===== src/rtl/sram_port_arbiter.sv =====
// Round-robin arbiter sharing one single-port SRAM wrapper among NUM_REQ requesters.
// Commands are registered, reads get a hold cycle, and read data is routed back by requester id.
module sram_port_arbiter #(
    parameter int NUM_REQ  = 4,
    parameter int DATA_BIT = 64,
    parameter int DEPTH    = 512,
    parameter int ADDR_BIT = $clog2(DEPTH),
    parameter int ID_BIT   = $clog2(NUM_REQ)
) (
    input  logic                         clk,
    input  logic                         rst,
    input  logic [NUM_REQ-1:0]           req_valid,
    output logic [NUM_REQ-1:0]           req_ready,
    input  logic [NUM_REQ-1:0]           req_wen,
    input  logic [NUM_REQ-1:0]           req_lock,
    input  logic [NUM_REQ*ADDR_BIT-1:0]  req_addr,
    input  logic [NUM_REQ*DATA_BIT-1:0]  req_wdata,
    output logic [NUM_REQ-1:0]           rsp_valid,
    output logic [DATA_BIT-1:0]          rsp_rdata,
    output logic [ADDR_BIT-1:0]          sram_addr,
    output logic                         sram_wen,
    output logic                         sram_ren,
    output logic [DATA_BIT-1:0]          sram_wdata,
    input  logic [DATA_BIT-1:0]          sram_rdata
);

    localparam int SW = ID_BIT + 1;

    typedef enum logic [1:0] {IDLE, WR, RD, RD_HOLD} state_t;

    state_t              state, state_nxt;
    logic [ID_BIT-1:0]   rr_ptr;
    logic [ID_BIT-1:0]   grant_id;
    logic                grant_found;
    logic                accept_ok;
    logic                handshake;
    logic [SW-1:0]       cand;

    logic [ADDR_BIT-1:0] sel_addr;
    logic [DATA_BIT-1:0] sel_wdata;
    logic                sel_wen;
    logic                sel_lock;

    logic [ADDR_BIT-1:0] cmd_addr;
    logic [DATA_BIT-1:0] cmd_wdata;
    logic                cmd_wen;
    logic [ID_BIT-1:0]   cmd_id;

    logic                p1_valid, p2_valid;
    logic [ID_BIT-1:0]   p1_id, p2_id;

    // Search from rr_ptr upward, wrapping at NUM_REQ, for the first valid requester.
    always_comb begin
        grant_found = 1'b0;
        grant_id    = '0;
        cand        = '0;
        for (int k = 0; k < NUM_REQ; k++) begin
            cand = {1'b0, rr_ptr} + SW'(k);
            if (cand >= SW'(NUM_REQ))
                cand = cand - SW'(NUM_REQ);
            if (!grant_found && req_valid[cand[ID_BIT-1:0]]) begin
                grant_found = 1'b1;
                grant_id    = cand[ID_BIT-1:0];
            end
        end
    end

    // RD is the one cycle where the SRAM port cannot take a new command.
    assign accept_ok = (state != RD) && !rst;
    assign handshake = accept_ok && grant_found;

    always_comb begin
        sel_addr  = '0;
        sel_wdata = '0;
        sel_wen   = 1'b0;
        sel_lock  = 1'b0;
        req_ready = '0;
        for (int i = 0; i < NUM_REQ; i++) begin
            if (grant_id == ID_BIT'(i)) begin
                sel_addr  = req_addr[i*ADDR_BIT +: ADDR_BIT];
                sel_wdata = req_wdata[i*DATA_BIT +: DATA_BIT];
                sel_wen   = req_wen[i];
                sel_lock  = req_lock[i];
                req_ready[i] = handshake;
            end
        end
    end

    always_comb begin
        state_nxt = IDLE;
        case (state)
            RD:      state_nxt = RD_HOLD;
            default: state_nxt = handshake ? (sel_wen ? WR : RD) : IDLE;
        endcase
    end

    always_ff @(posedge clk) begin
        if (rst) begin
            state     <= IDLE;
            rr_ptr    <= '0;
            cmd_addr  <= '0;
            cmd_wdata <= '0;
            cmd_wen   <= 1'b0;
            cmd_id    <= '0;
            p1_valid  <= 1'b0;
            p1_id     <= '0;
            p2_valid  <= 1'b0;
            p2_id     <= '0;
        end else begin
            state <= state_nxt;
            if (handshake) begin
                cmd_addr  <= sel_addr;
                cmd_wdata <= sel_wdata;
                cmd_wen   <= sel_wen;
                cmd_id    <= grant_id;
                if (sel_lock)
                    rr_ptr <= grant_id;
                else if (grant_id == ID_BIT'(NUM_REQ-1))
                    rr_ptr <= '0;
                else
                    rr_ptr <= grant_id + ID_BIT'(1);
            end
            // Response tag launches out of RD so it lines up with data after RD_HOLD.
            p1_valid <= (state == RD);
            p1_id    <= cmd_id;
            p2_valid <= p1_valid;
            p2_id    <= p1_id;
        end
    end

    assign sram_addr  = cmd_addr;
    assign sram_wdata = cmd_wdata;
    assign sram_wen   = (state == WR) && cmd_wen;
    assign sram_ren   = ((state == RD) || (state == RD_HOLD)) && !cmd_wen;

    always_comb begin
        rsp_valid = '0;
        for (int i = 0; i < NUM_REQ; i++)
            rsp_valid[i] = p2_valid && (p2_id == ID_BIT'(i));
    end

    assign rsp_rdata = sram_rdata;

endmodule


===== config.mk =====
export PLATFORM = ihp-sg13g2
export DESIGN_NAME = sram_port_arbiter
export DESIGN_NICKNAME = d
export VERILOG_FILES = /design/src/rtl/sram_port_arbiter.sv
export SDC_FILE = /design/constraint.sdc
export NUM_CORES = 1
export LEC_CHECK = 0
export BUFFER_PORTS_ARGS = -buffer_cell sg13g2_buf_2
export CORE_MARGIN = 20
export CORE_UTILIZATION = 43
export DETAILED_ROUTE_END_ITERATION = 6
export PLACE_DENSITY = 0.84
export SYNTH_ARGS = -nofsm -noshare
export SYNTH_HDL_FRONTEND = slang
export SYNTH_SLANG_ARGS = --single-unit

===== constraint.sdc =====
create_clock -name clk -period 1.5 [get_ports clk]
set_input_delay 0.075 -clock clk [delete_from_list [all_inputs] [get_ports clk]]
set_output_delay 0.075 -clock clk [all_outputs]
set_load 0.02 [all_outputs]

==> results.json <==
{
  "status": "complete, but fails checks",
  "violations": "max-fanout violations",
  "yosysWarnings": 1,
  "synth_area_leaders": "dfrbpq_1, mux2_1, nand2_1",
  "rr_worst_depth": 9,
  "worstMarginPinSlew_ns": 0.281,
  "yosysSeqAreaShare_pct": 40.0,
  "nNetsFinal": 1473,
  "r2r-start": "rr_ptr[1]",
  "setup_ws_ns": 0.0591,
  "cp_max_fo": 8,
  "drtIter0Drc": 275,
  "path_class": "reg2reg",
  "numPortBuffers": 388,
  "ys_types": 28,
  "dr_wl_metal4_um": 755,
  "row_count": 40,
  "grt_max_degree": 17,
  "synth_top_area_share_pct": 40.0,
  "min_period_ns": 1.44,
  "worstHoldPathCells": 4,
  "num_antenna_cells": 0,
  "finalSetupTns_ns": 0,
  "slew_viol_final": 0,
  "hpwl_um": 28400,
  "cts-buffers-inserted": 17,
  "wl_metal2_um": 17300,
  "setup_viol": 0,
  "syn2layout_area_growth_pct": 45.7,
  "rsz0062_at_grt": "no",
  "io-pin-count": 517,
  "antenna_found_initial": 0,
  "critPathRequiredTime_ns": 1.67,
  "grt_usage_pct": 10.9,
  "routed-wl-metal3_um": 14800,
  "grt_pass1_wl_um": 46800,
  "hold_viol": 0,
  "first_global_vias": 6157,
  "start_util_pct": 44.7,
  "period_share_pct": 96.1,
  "top_layer_used": "Metal4",
  "die_area_um2": 38600,
  "routed_wl_um": 32800,
  "clock_sinks": 86,
  "drive_gt1_share_pct": 41.0,
  "clk_pin_slew_ns": 0.03,
  "fp.dieW_um": 197,
  "hp-class": "in2reg",
  "vias": 5832,
  "leakage_nw": 632,
  "ctsLongestPathBuffers": 2,
  "syn_inst": 634,
  "setup.worst_path.start": "rr_ptr[1]",
  "nWellTaps": 0,
  "fill_cells": 1208,
  "final_antenna_net_count": 0,
  "holdCritStartpoint": "req_lock[3]",
  "coreArea_um2": 23600,
  "power_density_nw_per_um2": 720,
  "ir_drop_mv": 9.64,
  "fanout_violations": 1,
  "clock_tree.root_cell": "buf_8",
  "gr-total-overflow": 0,
  "wl_per_cell_um": 29.5,
  "clk_latency_ns": 0.30,
  "syn_avg_cell_area_um2": 16.6,
  "maxCapViolCount": 0,
  "die_h_um": 197,
  "place_congestion": 0.660,
  "dp_worst_setup_slack_ns": 0.0247,
  "end_kind": "register",
  "fmax_mhz": 694,
  "cts.htree.levels": 4,
  "syn-cell-area_um2": 10500,
  "fin_skew_ns": 0.00417,
  "startpoint_type": "register",
  "slew_headroom_pct": 88.8,
  "cp.arrival_ns": 1.62,
  "synth_top_area_cell": "dfrbpq_1",
  "drc": 0,
  "viasPerCell": 5.25,
  "ys_ff_latch": 86,
  "synth_flop_cell": "dfrbpq_1",
  "cts_tree": "built",
  "first_pass_iters": 4
}
==> layer usage <==
layer   GRT usage, %  up-vias
Metal5             0        -
Metal4         0.366        0
Metal2          26.9     2604
Metal1             -     3071
Metal3          17.6      157
==> cells in the final DEF, fill, tap and decap left out, types with 15 or more instances in the layout <==
cell	count
a22oi_1	74
buf_1	43
buf_16	16
buf_2	410
dfrbpq_1	84
mux2_1	149
nand2_1	152
nor2b_1	15
tiehi	86
==> registers in the layout (all words and copies together) (netlist names) <==
name and cells:
state 2, sram_wdata 64, cmd_id 2, cmd_wen 1
rr_ptr 2, p2_valid 1, p2_id 2, p1_id 2
sram_addr 9, p1_valid 1
==> through the flow <==
step / instances / utilization [%] / hold slack, ns / total power, mW / cell area, µm²
after floorplan: 719 / - / 0.241 / 7.24 / 11200
after global placement: 1080 / 61.4 / 0.150 / 8.59 / 14500
after detailed placement: 1080 / 61.4 / 0.150 / 8.68 / 14500
after CTS: 1109 / 64.9 / 0.0337 / 11.1 / 15300
after global routing: 1111 / 65.1 / 0.0526 / 11.5 / 15400
final: 1111 / 65.1 / 0.0532 / 11.1 / 15400
==> critical path, cell delays in order (launching register included) <==
cell,delay [ns]
dfrbpq_2,0.21
mux2_1,0.17
a22oi_1,0.10
and2_1,0.13
buf_8,0.10
buf_1,0.13
buf_8,0.12
mux2_1,0.16
a22oi_1,0.12
nand2_1,0.08
==> synthesized netlist by cell type, drive strengths merged (2+ instances only) <==
master and instances:
a22oi 74, mux2 149, nand2b 5, and2 5
nor2 8, nor3 2, nand2 153, nor2b 15
buf 111, dfrbpq 86, a221oi 2, inv 4
nand3b 2, a21o 5, o21ai 4
==> path summary, 6_finish.rpt <==
check	endpoint	slack, ns
worst max register to register	sram_wdata[55]	0.06
worst max-delay path	sram_wdata[55]	0.06
worst min register to register	p2_id[0]	0.26
worst min-delay path	rr_ptr[1]	0.05
==> where the power goes <==
group | total (mW) | internal (mW) | switching [mW]
Clock | 2.35 | 1.61 | 0.731
Sequential | 4.52 | 4.25 | 0.267
Combinational | 4.20 | 2.15 | 2.04
Total | 11.1 | 8.02 | 3.04
==> layout make-up <==
type                            count  area [µm²]  share of cell area [%]
Timing Repair Buffer              476        4490                    29.2
Clock inverter                     10        54.4                   0.354
Clock buffer                       17         749                    4.88
Inverter                            4        21.8                   0.142
Tie cell                           86         624                    4.06
Multi-Input combinational cell    432        5210                    33.9
Sequential cell                    86        4220                    27.4
==> cells by family (layout without fill, tap and decap cells) <==
family,count (synthesis),in the layout,share of synthesized area (%)
AO/OA/AOI/OAI,86,86,8.93
buffers and inverters,115,507,10.7
flip-flops,86,86,40.0
multiplexers,150,150,26.0
other,1,86,0.0689
AND/OR/NAND/NOR,196,196,14.3
==> what timing repair did <==
item,4_1_cts,5_1_grt
pin swaps,0,2
setup endpoints to repair,4,58
endpoints found under the hold margin,5,0
resized for setup,4,6
setup buffers,1,3
cloned,0,0
hold buffers,1,0
No activity file was read; power rests on OpenSTA's default activity.
